**src/rtl/control_sequencer.sv**
```systemverilog
// Hardwired control unit for the 8-bit ALU datapath: two-byte fetch, then one or
// two execute steps chosen from the opcode, with a private Z flag for branches.
module control_sequencer (
  input  logic        Clock,
  input  logic        Reset,
  input  logic [15:0] IROut,
  input  logic [3:0]  ALUOutFlag,
  output logic [2:0]  RF_OutASel,
  output logic [2:0]  RF_OutBSel,
  output logic [1:0]  RF_FunSel,
  output logic [3:0]  RF_RSel,
  output logic [3:0]  RF_TSel,
  output logic [3:0]  ALU_FunSel,
  output logic [1:0]  ARF_OutCSel,
  output logic [1:0]  ARF_OutDSel,
  output logic [1:0]  ARF_FunSel,
  output logic [3:0]  ARF_RegSel,
  output logic        IR_LH,
  output logic        IR_Enable,
  output logic [1:0]  IR_Funsel,
  output logic        Mem_WR,
  output logic        Mem_CS,
  output logic [1:0]  MuxASel,
  output logic [1:0]  MuxBSel,
  output logic        MuxCSel,
  output logic [2:0]  SC,
  output logic        Halted,
  output logic        Zflag
);

  typedef enum logic [2:0] {T0 = 3'd0, T1 = 3'd1, T2 = 3'd2, T3 = 3'd3} sc_e;

  typedef enum logic [3:0] {
    OP_NOP = 4'h0, OP_LD  = 4'h1, OP_LDM = 4'h2, OP_ST  = 4'h3,
    OP_ADD = 4'h4, OP_SUB = 4'h5, OP_AND = 4'h6, OP_OR  = 4'h7,
    OP_INC = 4'h8, OP_DEC = 4'h9, OP_BRA = 4'hA, OP_BEQ = 4'hB,
    OP_BNE = 4'hC, OP_RSD = 4'hD, OP_RSE = 4'hE, OP_HLT = 4'hF
  } op_e;

  sc_e        sc_q, sc_d;
  logic       halted_q, halted_d;
  logic       zflag_q, zflag_d;
  op_e        op;
  logic [1:0] rd, rs;
  logic [3:0] rd_en;
  logic       is_alu, two_step, take_branch;
  logic       unused_ok;

  assign op          = op_e'(IROut[15:12]);
  assign rd          = IROut[11:10];
  assign rs          = IROut[9:8];
  assign rd_en       = 4'b1000 >> rd;
  assign is_alu      = (op == OP_ADD) || (op == OP_SUB) || (op == OP_AND) || (op == OP_OR);
  assign two_step    = (op == OP_LDM) || (op == OP_ST);
  assign take_branch = (op == OP_BRA) || ((op == OP_BEQ) && zflag_q) ||
                       ((op == OP_BNE) && !zflag_q);
  // Low flag bits and the immediate go straight to the datapath, not through here.
  assign unused_ok   = &{1'b0, ALUOutFlag[2:0], IROut[7:0]};

  always_comb begin
    sc_d     = sc_q;
    halted_d = halted_q;
    zflag_d  = zflag_q;
    if (!halted_q) begin
      case (sc_q)
        T0: sc_d = T1;
        T1: sc_d = T2;
        T2: begin
          if (is_alu) zflag_d = ALUOutFlag[3];
          if (two_step)            sc_d = T3;
          else if (op == OP_HLT)   halted_d = 1'b1;
          else                     sc_d = T0;
        end
        default: sc_d = T0;
      endcase
    end
  end

  always_ff @(posedge Clock or negedge Reset) begin
    if (!Reset) begin
      sc_q     <= T0;
      halted_q <= 1'b0;
      zflag_q  <= 1'b0;
    end else begin
      sc_q     <= sc_d;
      halted_q <= halted_d;
      zflag_q  <= zflag_d;
    end
  end

  // Reset gates the decode so outputs are idle while Reset is held, not T0.
  always_comb begin
    RF_OutASel  = '0;
    RF_OutBSel  = '0;
    RF_FunSel   = '0;
    RF_RSel     = '0;
    RF_TSel     = '0;
    ALU_FunSel  = '0;
    ARF_OutCSel = '0;
    ARF_OutDSel = '0;
    ARF_FunSel  = '0;
    ARF_RegSel  = '0;
    IR_LH       = 1'b0;
    IR_Enable   = 1'b0;
    IR_Funsel   = '0;
    Mem_WR      = 1'b0;
    Mem_CS      = 1'b1;
    MuxASel     = '0;
    MuxBSel     = '0;
    MuxCSel     = 1'b0;
    if (Reset && !halted_q) begin
      case (sc_q)
        T0, T1: begin
          Mem_CS     = 1'b0;
          IR_Enable  = 1'b1;
          IR_Funsel  = 2'b01;
          IR_LH      = (sc_q == T0);
          ARF_RegSel = 4'b1000;
          ARF_FunSel = 2'b11;
        end
        T2: begin
          case (op)
            OP_LD: begin
              MuxASel   = 2'b10;
              RF_FunSel = 2'b01;
              RF_RSel   = rd_en;
            end
            OP_LDM, OP_ST: begin
              MuxBSel    = 2'b10;
              ARF_RegSel = 4'b0100;
              ARF_FunSel = 2'b01;
            end
            OP_ADD, OP_SUB, OP_AND, OP_OR: begin
              RF_OutASel = {1'b0, rd};
              RF_OutBSel = {1'b0, rs};
              case (op)
                OP_ADD:  ALU_FunSel = 4'b0100;
                OP_SUB:  ALU_FunSel = 4'b0101;
                OP_AND:  ALU_FunSel = 4'b0111;
                default: ALU_FunSel = 4'b1000;
              endcase
              RF_FunSel = 2'b01;
              RF_RSel   = rd_en;
            end
            OP_INC, OP_DEC: begin
              RF_FunSel = (op == OP_INC) ? 2'b11 : 2'b10;
              RF_RSel   = rd_en;
            end
            OP_BRA, OP_BEQ, OP_BNE: begin
              if (take_branch) begin
                MuxBSel    = 2'b10;
                ARF_RegSel = 4'b1000;
                ARF_FunSel = 2'b01;
              end
            end
            default: ;
          endcase
        end
        T3: begin
          if (op == OP_LDM) begin
            ARF_OutDSel = 2'b01;
            Mem_CS      = 1'b0;
            MuxASel     = 2'b01;
            RF_FunSel   = 2'b01;
            RF_RSel     = rd_en;
          end else if (op == OP_ST) begin
            ARF_OutDSel = 2'b01;
            RF_OutASel  = {1'b0, rd};
            Mem_CS      = 1'b0;
            Mem_WR      = 1'b1;
          end
        end
        default: ;
      endcase
    end
  end

  assign SC     = sc_q;
  assign Halted = halted_q;
  assign Zflag  = zflag_q;

endmodule

```
**config.mk**
```make
export PLATFORM = ihp-sg13g2
export DESIGN_NAME = control_sequencer
export DESIGN_NICKNAME = d
export VERILOG_FILES = /design/src/rtl/control_sequencer.sv
export SDC_FILE = /design/constraint.sdc
export NUM_CORES = 1
export LEC_CHECK = 0
export BUFFER_PORTS_ARGS = -buffer_cell sg13g2_buf_2
export CAP_MARGIN = 10
export CORE_AREA = 30 30 93 96
export CTS_CLUSTER_SIZE = 6
export DETAILED_ROUTE_END_ITERATION = 12
export DIE_AREA = 0 0 123 126
export GPL_TIMING_DRIVEN = 0
export PLACE_DENSITY_LB_ADDON = 0.25
export REMOVE_ABC_BUFFERS = 1
export SYNTH_ARGS = -nofsm -noshare
export SYNTH_HDL_FRONTEND = slang
export SYNTH_SLANG_ARGS = --single-unit
```
**constraint.sdc**
```tcl
create_clock -name Clock -period 1 [get_ports Clock]
set_input_delay 0.2 -clock Clock [delete_from_list [all_inputs] [get_ports Clock]]
set_output_delay 0.2 -clock Clock [all_outputs]
set_load 0.05 [all_outputs]
```
==> impl_results.md, run 1 <==
- Status: finished with violations
- Failing checks: setup timing
- Most frequent CP cell: buf_8
- ANT cells: 0
- Buffers plus inverters on the worst setup path: 3
- Actual transition at the worst max-transition pin: approximately 0.18 ns
- Cells along the critical path: buf_8 > nand2b_1 > o21ai_1 > a22oi_1 > buf_2 > nor4_2 > buf_8
- Initial antenna violation count: 0
- Initial Utilization: between 20 and 30%
- Max Freq: 774.4 MHz
- First-pass iteration count of the detailed router: 4
- Final worst-path cycle share: 129.1%
- DR WL Metal3: ~2400 µm
- Die X: 123 µm
- Vias in the first global route: between 900 and 1k
- Critical path origin: SC[0]
- Most frequent cells after synthesis: buf_1, nor2_1, nand2_1
- Root Buffer: buf_2
- Final ANT Viol Nets: 0
- Final min period: 1.291 ns
- Area share of the largest cell type after synthesis: between 15 and 20%
- Syn. warnings: 1
- Hold slack: 0.2233 ns
- CTS buffer count: 3
- Fin util: 60.14%
- Final Max Slew Viols: 0
- Global route overflow: 0
- Largest net degree at the start of global routing: 9
- Core ar.: 4010 µm²
- Slack of the critical path: -0.2914 ns
- Synth area leaders: dfrbpq_1, buf_1, nor2_1
- Max VDD drop: ~1400 µV
- Synth area leader: dfrbpq_1
- PortBufs: 41
- Synth Flop Type: dfrbpq_1
- DR WL/cell: roughly 28 µm
- Worst-path clk slew: 0.04 ns
- Clock insertion delay at the later pin of the skew report: 0.14 ns
- Well-tap cell count: 0
- Critical Path Source Type: flop
- Crit path max fanout: 6
- Worst Hold Class: input pin to async pin
- Critical Path RT: approximately 0.80 ns
- Die H: ~130 µm
- Cells after DPL: 151
- Gr usage total: 4.330%
- Clk_skew: 0.007062 ns
- R2R Path Start: SC[0]
- H-Tree Depth: 1
- Worst EP arrival: 1.09 ns
- Post-Layout Cell Count: between 150 and 200
- DRC viols: 0
- Max Cap Violations: 0
- Row count: 17
- Final setup TNS: -4.479 ns
- Crit. End Element: primary output
- Num ports: 68
- Max incr delay on CP: 0.20 ns
- Synthesized area: 1188 µm²
- Clock sink count: 4
- Netlist cell types: 25
- CTS tree: built
- Final setup viols: 23
- HPWL after DPL: around 3800 µm
- Pleak: 126.4 nW
- Crit-path slowest cell: dfrbpq_2
- Mean post-synth cell area: 10.80 µm²
- Die ar.: approximately 15,000 µm²
- Relative slew slack: 92.70%
- Total Wirelength: roughly 5200 µm
- Vias: 985
- PD cells: between 200 and 250 nW/µm²
- DRT iter0 DRCs: 68
- Metal2 Wirelength: between 2000 and 3000 µm
- Sequential area share after synthesis: 16.49%
- Mapped Cells: 110
- Kind of critical path: flop to primary output
- Share of post-route cells with drive strength above 1: 52.97%
- Count leader, synth: buf_1
- Register bit total from synthesis: 4
- Max-fanout violation count: 0
- GPL Wtd Cong: between 0.5 and 0.6
- # hold bufs at CTS: 0
- Nets: 209
- Layout area overhead: 102.9%
- Via density per instance: 5.324
- RSZ-0062 raised after global routing: true
- Global-route wire length before repair: 7329 µm
- Metal4 routed WL: about 130 µm
- CTS max path bufs: 2
- Final Hold Viols: 0
- CP top delay family: buffers and inverters
[per-stage QoR]
step | setup slack (ns) | total power [W] | instance area, µm²
CTS | -0.2898 | 0.0004681 | 2315
floorplan | -0.6447 | 0.0003013 | 1061
global placement | -0.2790 | 0.0003352 | 1433
global route | -0.3785 | 0.0005053 | 2411
detailed placement | -0.4158 | 0.0003419 | 1499
finish | -0.2914 | 0.0004866 | 2411
[cell families after synthesis]
group                  count (synthesis)  share of synthesized area, %
AOI/OAI and AO/OA                     16                         13.12
other                                  1                        0.6108
and+or+nand+nor                       57                         44.28
DFF                                    4                         16.49
muxes                                  2                         3.054
buffers and inverters                 30                         22.45
[final cells by class]
class                   instances  area [µm²]
repair buffers                 81        1158
tie cells                      15       108.9
inverters                       7       50.80
clock buffers                   3       27.22
flip-flops and latches          4       203.2
fillers                       223        1598
multi-input cells              75       863.7
[worst paths after layout]
check | to | slack [ns] | depth (start not counted)
max in group asynchronous | Zflag | 0.75 | 1
min reg2reg | Zflag | 0.38 | 1
max reg2reg | Zflag | 0.06 | 6
min in group Clock | Zflag | 0.28 | 2
min | Halted | 0.22 | 1
max | RF_RSel[2] | -0.29 | 7
[registers in the layout (all words and copies together) (netlist names)]
name and flops:
SC 2, Zflag 1, Halted 1
[layout by cell type (no fill, tap or decap)]
master	instances
buf_8	29
buf_2	24
buf_1	23
tielo	15
buf_4	8
nor2_2	7
inv_1	6
nor2b_2	6
nand2b_1	5
o21ai_1	5
nand2_2	5
and2_1	5
dfrbpq_2	4
nor2_1	4
a22oi_1	4
nor4_2	4
nand2_1	4
a21oi_2	3
nor4_1	3
a21oi_1	3
nand2b_2	2
nand3b_1	2
and2_2	2
nor3_2	2
mux2_1	2
nor3_1	1
nor2b_1	1
nand4_1	1
or3_2	1
and4_1	1
inv_8	1
a21o_1	1
and3_1	1
[metal layers]
layer   vias to the layer above  track usage (%)  part of all wire [%]
Metal5                        -                0                     0
Metal1                      490                -                     -
Metal3                       30            7.249                    46
Metal2                      465            10.46                    52
Metal4                        0                0                   2.4
[what timing repair did]
action                     in CTS  in global routing
setup buffers                  34                  7
pin swaps                      25                 10
hold endpoints to repair        0                  0
setup endpoints to repair      28                 29
resized for setup              96                 16
[power breakdown]
part | switching [W] | internal, W | total [W]
clock network | 0.0000455 | 0.0000586 | 0.000104
registers | 0.00000169 | 0.000208 | 0.000210
logic | 0.000117 | 0.0000556 | 0.000173
Power figures use the tool's default switching activity.
==> inputs of run 2 (changes only) <==
--- a/config.mk
+++ b/config.mk
@@ -13,7 +13,7 @@
 export DIE_AREA = 0 0 123 126
 export GPL_TIMING_DRIVEN = 0
 export PLACE_DENSITY_LB_ADDON = 0.25
-export REMOVE_ABC_BUFFERS = 1
+export SLEW_MARGIN = 40
 export SYNTH_ARGS = -nofsm -noshare
 export SYNTH_HDL_FRONTEND = slang
 export SYNTH_SLANG_ARGS = --single-unit
==> impl_results.md, run 2 (synthesized netlist as in run 1, its figures left out) <==
- Crit-path slowest cell: dfrbpq_2 (unchanged)
- Final Hold Viols: 0 (unchanged)
- Sequential Power Share: 38.3% (was 43.1%)
- Final ANT Viol Nets: 0 (unchanged)
- Sw Ratio: 31.21% (was 33.77%)
- Max-fanout violation count: 0 (unchanged)
- Global route overflow: 0 (unchanged)
- Worst Hold Class: input pin to async pin (unchanged)
- Max Cap Violations: 0 (unchanged)
- Final min period: 1.272 ns (was 1.291 ns)
- Pint: 0.0003760 W (was 0.0003221 W)
- Gr usage total: 4.439% (was 4.330%)
- Final Max Slew Viols: 0 (unchanged)
- Clk_skew: 0.0009484 ns (was 0.007062 ns)
- DR WL/cell: 27.58 µm (was 28.28 µm)
- Die ar.: 15,500 µm² (unchanged)
- DRT iter0 DRCs: 116 (was 68)
- Switching pwr: 0.0001706 W (was 0.0001643 W)
- Vias in the first global route: 1,024 (was 973)
- Crit path max fanout: 5 (was 6)
- ANT cells: 0 (unchanged)
- Max incr delay on CP: 0.21 ns (was 0.20 ns)
- Failing checks: setup timing (unchanged)
- Initial antenna violation count: 0 (unchanged)
- Global-route wire length before repair: 7581 µm (was 7329 µm)
- Worst EP arrival: 1.07 ns (was 1.09 ns)
- Via density per instance: 5.202 (was 5.324)
- Layout area overhead: 150.2% (was 102.9%)
- DP Area: 1889 µm² (was 1499 µm²)
- Largest net degree at the start of global routing: 9 (unchanged)
- Well-tap cell count: 0 (unchanged)
- RSZ-0062 raised after global routing: true (unchanged)
- Die X: 123 µm (unchanged)
- Share of post-route cells with drive strength above 1: 49.30% (was 52.97%)
- Worst-path clk slew: 0.03 ns (was 0.04 ns)
- PD cells: 183.8 nW/µm² (was 201.8 nW/µm²)
- Layout fillers: 179 (was 223)
- Reg area: 203.2 µm² (unchanged)
- Max Freq: 786.0 MHz (was 774.4 MHz)
- Max VDD drop: 1002 µV (was 1432 µV)
- CTS max path bufs: 2 (unchanged)
- GPL Wtd Cong: 0.5583 (was 0.5518)
- Max reg flops: 2 (unchanged)
- DRC viols: 0 (unchanged)
- Final setup viols: 27 (was 23)
- Commonest non-fill, non-tap cell in the layout: buf_1 (was buf_8)
- Final setup TNS: -4.365 ns (was -4.479 ns)
- # hold bufs at CTS: 0 (unchanged)
- Nets: 237 (was 209)
- Comb pwr share: 44.5% (was 35.5%)
- Commonest non-fill, non-tap cells in the layout: buf_1, buf_8, buf_2, tielo, buf_16 (was buf_8, buf_2, buf_1, tielo, buf_4)
- Core ar.: 4010 µm² (unchanged)
- Cells along the critical path: nand2b_1 > o21ai_1 > a22oi_1 > buf_4 > nor4_2 > buf_8 (was buf_8 > nand2b_1 > o21ai_1 > a22oi_1 > buf_2 > nor4_2 > buf_8)
- Setup WS pre-CTS: -0.4055 ns (was -0.4158 ns)
- Root Buffer: buf_2 (unchanged)
- Initial Utilization: 29.64% (unchanged)
- Final worst-path cycle share: 127.2% (was 129.1%)
- CTS buffer count: 3 (unchanged)
- Crit. End Element: primary output (unchanged)
- Design area: 2974 µm² (was 2411 µm²)
- Kind of critical path: flop to primary output (unchanged)
- First-pass iteration count of the detailed router: 4 (unchanged)
- Status: finished with violations (unchanged)
- Clock Power Share: 17.2% (was 21.4%)
- Clock sink count: 4 (unchanged)
- Multi-input logic area: 898.1 µm² (was 863.7 µm²)
- Vias: 1,108 (was 985)
- CTS tree: built (unchanged)
- Relative slew slack: 90.72% (was 92.70%)
- Num ports: 68 (unchanged)
- Slack of the critical path: -0.2722 ns (was -0.2914 ns)
- Total Wirelength: 5875 µm (was 5231 µm)
- Clock insertion delay at the later pin of the skew report: 0.13 ns (was 0.14 ns)
- HPWL after DPL: 3909 µm (was 3755 µm)
- Actual transition at the worst max-transition pin: 0.2326 ns (was 0.1830 ns)
- Row count: 17 (unchanged)
- H-Tree Depth: 1 (unchanged)
- Die H: 126 µm (unchanged)
- PortBufs: 38 (was 41)
- Pleak: 107.7 nW (was 126.4 nW)
- Critical Path RT: 0.80 ns (about the same)
- Power, Total: 0.0005467 W (was 0.0004866 W)
- Critical Path Source Type: flop (unchanged)
[run 2: changes by cell type in the layout (fill, tap and decap cells not counted), sizes merged]
| cell | before | now |
|---|---|---|
| buf | 84 | 112 |
[run 2: path summary, 6_finish.rpt]
kind,slack (ns),cells after the start,start,end
hold / removal,0.23,1,Reset,Halted
hold reg to reg,0.43,3,SC[1],Halted
setup reg to reg,0.01,5,Halted,Zflag
max in group asynchronous,0.75,1,Reset,SC[1]
min in group Clock,0.29,2,ALUOutFlag[3],Zflag
setup / recovery,-0.27,6,SC[0],RF_RSel[1]
[run 2: worst max-delay path: cells and delay by family, from the launching register on]
family	cells	cell delay, ns
AND/OR/NAND/NOR	2	0.31
buffers and inverters	2	0.24
flip-flops	1	0.21
AO/OA/AOI/OAI	2	0.17
[run 2: layout make-up]
class	count	share of cell area (%)
repair buffers	86	45.03
multi-input cells	75	30.20
plain buffers	23	11.90
flip-flops and latches	4	6.833
tie cells	15	3.661
inverters	7	1.464
clock buffers	3	0.9152
[run 2: power by group through the flow]
stage	registers, W	logic, W	clock network, W
detailed placement	0.000211	0.000162	0
floorplan	0.000213	0.000131	0
finish	0.000209	0.000243	0.0000942
CTS	0.000209	0.000203	0.0000982
global placement	0.000211	0.000157	0
global route	0.000209	0.000256	0.000104
[run 2: repair_timing]
action                                  4_1_cts  5_1_grt
cloned                                        0        0
setup buffers                                24       20
endpoints found under the hold margin         0        0
endpoints found under the setup margin       27       27
gates resized for setup                      66       31
pin swaps                                    20       12
[run 2: routing by layer]
metal / wire (µm) / track usage (%) / share of wire (%)
Metal3: 2455 / 6.956 / 42
Metal4: 395 / 0 / 6.7
Metal5: 0 / 0 / 0
Metal2: 3024 / 11.35 / 51
[run 2: stage by stage]
stage               util [%]  hold WS [ns]  std cells
global placement       46.02        0.3193        162
floorplan                  -        0.2971        124
finish                 74.16        0.2316        213
detailed placement     47.10        0.3213        168
global route           74.16        0.2239        213
CTS                    64.34        0.2260        195
==> inputs of run 3 (changes only) <==
--- a/config.mk
+++ b/config.mk
@@ -5,6 +5,7 @@
 export SDC_FILE = /design/constraint.sdc
 export NUM_CORES = 1
 export LEC_CHECK = 0
+export ABC_AREA = 1
 export BUFFER_PORTS_ARGS = -buffer_cell sg13g2_buf_2
 export CAP_MARGIN = 10
 export CORE_AREA = 30 30 93 96
==> impl_results.md, run 3 <==
- Status: finished with violations (unchanged)
- Failing checks: setup timing (unchanged)
- Worst Hold Class: input pin to flop (was input pin to async pin)
- Netlist cell types: 20 (was 25)
- Crit-path slowest cell: dfrbpq_2 (unchanged)
- Num ports: 68 (unchanged)
- # hold bufs at CTS: 0 (unchanged)
- Cells along the critical path: inv_2 > nand2_2 > buf_8 > inv_4 > nand2_2 > buf_4 > nor2_2 > buf_8 (was nand2b_1 > o21ai_1 > a22oi_1 > buf_4 > nor4_2 > buf_8)
- Vias in the first global route: 927 (was 1,024)
- Vias: 884 (was 1,108)
- Die X: 123 µm (unchanged)
- Fin util: 60.14% (was 74.16%)
- Syn. warnings: 1 (unchanged)
- Layout area overhead: 130.7% (was 150.2%)
- Max reg flops: 2 (unchanged)
- Nets: 220 (was 237)
- Final Hold Viols: 0 (unchanged)
- Share of post-route cells with drive strength above 1: 54.31% (was 49.30%)
- Final min period: 1.144 ns (was 1.272 ns)
- ANT cells: 0 (unchanged)
- Global route overflow: 0 (unchanged)
- Relative slew slack: 91.94% (was 90.72%)
- Kind of critical path: flop to primary output (unchanged)
- Area share of the largest cell type after synthesis: 18.75% (was 16.49%)
- Clock insertion delay at the later pin of the skew report: 0.14 ns (was 0.13 ns)
- DR WL/cell: 22.61 µm (was 27.58 µm)
- RSZ-0062 raised after global routing: true (unchanged)
- Core ar.: 4010 µm² (unchanged)
- CTS buffer count: 3 (unchanged)
- Row count: 17 (unchanged)
- Via density per instance: 4.487 (was 5.202)
- Die ar.: 15,500 µm² (unchanged)
- Well-tap cell count: 0 (unchanged)
- Initial antenna violation count: 0 (unchanged)
- Total Wirelength: 4455 µm (was 5875 µm)
- Post-Layout Cell Count: 197 (was 213)
- Final worst-path cycle share: 114.4% (was 127.2%)
- CP top delay family: buffers and inverters (was simple AND/OR/NAND/NOR gates)
- Die H: 126 µm (unchanged)
- DRC viols: 0 (unchanged)
- CTS max path bufs: 2 (unchanged)
- Setup WS pre-CTS: -0.2322 ns (was -0.4055 ns)
- Register bit total from synthesis: 4 (unchanged)
- H-Tree Depth: 1 (unchanged)
- Most frequent cells after synthesis: buf_1, nor2_1, inv_1, nand2_1, nand3_1 (was buf_1, nor2_1, nand2_1)
- GPL Wtd Cong: 0.5519 (was 0.5583)
- Mapped Cells: 110 (unchanged)
- PortBufs: 41 (was 38)
- Clk_skew: 0.005731 ns (was 0.0009484 ns)
- Sequential area share after synthesis: 18.75% (was 16.49%)
- Hold Path Origin: ALUOutFlag[3]
- Buffers plus inverters on the worst setup path: 5 (was 2)
- Final Max Slew Viols: 0 (unchanged)
- Clock sink count: 4 (unchanged)
- Largest net degree at the start of global routing: 8 (was 9)
- Gr usage total: 3.782% (was 4.439%)
- Pleak: 129.8 nW (was 107.7 nW)
- Synthesized area: 1045 µm² (was 1188 µm²)
- Root Buffer: buf_2 (unchanged)
- Cells after DPL: 166 (was 168)
- Max Freq: 873.9 MHz (was 786.0 MHz)
- Commonest non-fill, non-tap cell in the layout: buf_1 (unchanged)
- DRT iter0 DRCs: 22 (was 116)
- Worst EP arrival: 0.94 ns (was 1.07 ns)
- Max incr delay on CP: 0.19 ns (was 0.21 ns)
- Slack of the critical path: -0.1443 ns (was -0.2722 ns)
- Critical path origin: Halted (was SC[0])
- Crit. End Element: primary output (unchanged)
- Actual transition at the worst max-transition pin: 0.2022 ns (was 0.2326 ns)
- Worst-path clk slew: 0.03 ns (about the same)
- Max-fanout violation count: 0 (unchanged)
- Synth area leader: dfrbpq_1 (unchanged)
- Final ANT Viol Nets: 0 (unchanged)
- Synth area leaders: dfrbpq_1, buf_1, nor2_1 (unchanged)
- Max VDD drop: 8413 µV (was 1002 µV)
- Final setup viols: 27 (unchanged)
- Critical Path RT: 0.80 ns (about the same)
- Commonest non-fill, non-tap cells in the layout: buf_1, buf_8, buf_2, nor2_2, tielo (was buf_1, buf_8, buf_2, tielo, buf_16)
- Crit path max fanout: 7 (was 5)
- Layout fillers: 219 (was 179)
- Mean post-synth cell area: 9.501 µm² (was 10.80 µm²)
- HPWL after DPL: 3502 µm (was 3909 µm)
- First-pass iteration count of the detailed router: 4 (unchanged)
- R2R Path Start: SC[0] (was Halted)
- Max Cap Violations: 0 (unchanged)
- Critical Path Source Type: flop (unchanged)
- CTS tree: built (unchanged)
- Synth Flop Type: dfrbpq_1 (unchanged)
- Initial Utilization: 26.06% (was 29.64%)
- Global-route wire length before repair: 6336 µm (was 7581 µm)
- PD cells: 737.4 nW/µm² (was 183.8 nW/µm²)
[run 3: changes by cell type in the layout (fill, tap and decap cells not counted), sizes merged, moves of 4 or more]
cell,delta
nand2b,-6
buf,-22
inv,+10
a22oi,-4
nand2,+10
and2,-6
nor2,+10
nor4,-6
nand3,+7
[run 3: metrics by stage]
step / hold WS (ns) / TNS, ns / power (W) / cell area [µm²]
final: 0.2335 / -2.521 / 0.001778 / 2411
after global routing: 0.2320 / -4.062 / 0.001875 / 2411
after CTS: 0.2321 / -2.416 / 0.001740 / 2330
after detailed placement: 0.3344 / -4.563 / 0.001278 / 1624
after global placement: 0.3286 / -3.359 / 0.001265 / 1617
after floorplan: 0.2970 / -1.955 / 0.001038 / 1245
[run 3: repair_timing]
action / in CTS / in global routing
cloned: 0 / 0
setup buffers: 23 / 4
gates resized for setup: 70 / 11
endpoints found under the setup margin: 27 / 29
pin swaps: 16 / 11
[run 3: report_power, final]
group	internal (W)	switching [W]	total, W
Sequential	0.000334	0.0000493	0.000383
Combinational	0.000535	0.000747	0.00128
Clock	0.0000697	0.0000431	0.000113
Total	0.000939	0.000839	0.00178
[run 3: final timing paths]
kind	cells after the start	slack, ns	end
hold reg to reg	2	0.34	Zflag
max in group asynchronous	1	0.71	SC[0]
setup / recovery	8	-0.14	ALU_FunSel[3]
hold / removal	3	0.23	Zflag
min in group asynchronous	1	0.27	Halted
setup reg to reg	7	0.08	SC[0]
[run 3: area by class of cell]
type                    count  area [µm²]  area share, %
clock buffers               4       34.47          1.430
flip-flops and latches      4       201.4          8.352
multi-input cells          71       751.2          31.15
tie cells                  15       108.9          4.515
repair buffers             69        1060          43.94
inverters                  17       114.3          4.740
plain buffers              17       141.5          5.869
[run 3: logic make-up (layout without fill, tap and decap cells)]
kind of cell	after synthesis	count (layout)	share of synthesized area, %
AND/OR/NAND/NOR	62	62	51.56
AO/OA/AOI/OAI	9	9	8.160
other	1	15	0.6944
flip-flops	4	4	18.75
buffers and inverters	34	107	20.83
[run 3: layer usage]
layer,GRT usage [%],wire length (µm),vias up
Metal1,-,-,485
Metal2,9.023,2270,387
Metal3,6.416,2107,12
Metal4,0,76,0
Metal5,0,0,-
[run 3: worst register-to-register path, stage by stage (launching register included)]
cell and delay, ns:
dfrbpq_2 0.21, inv_4 0.03, nand2_2 0.07, buf_4 0.09
buf_1 0.08, nor4_2 0.11, nor2_2 0.10, o21ai_1 0.09
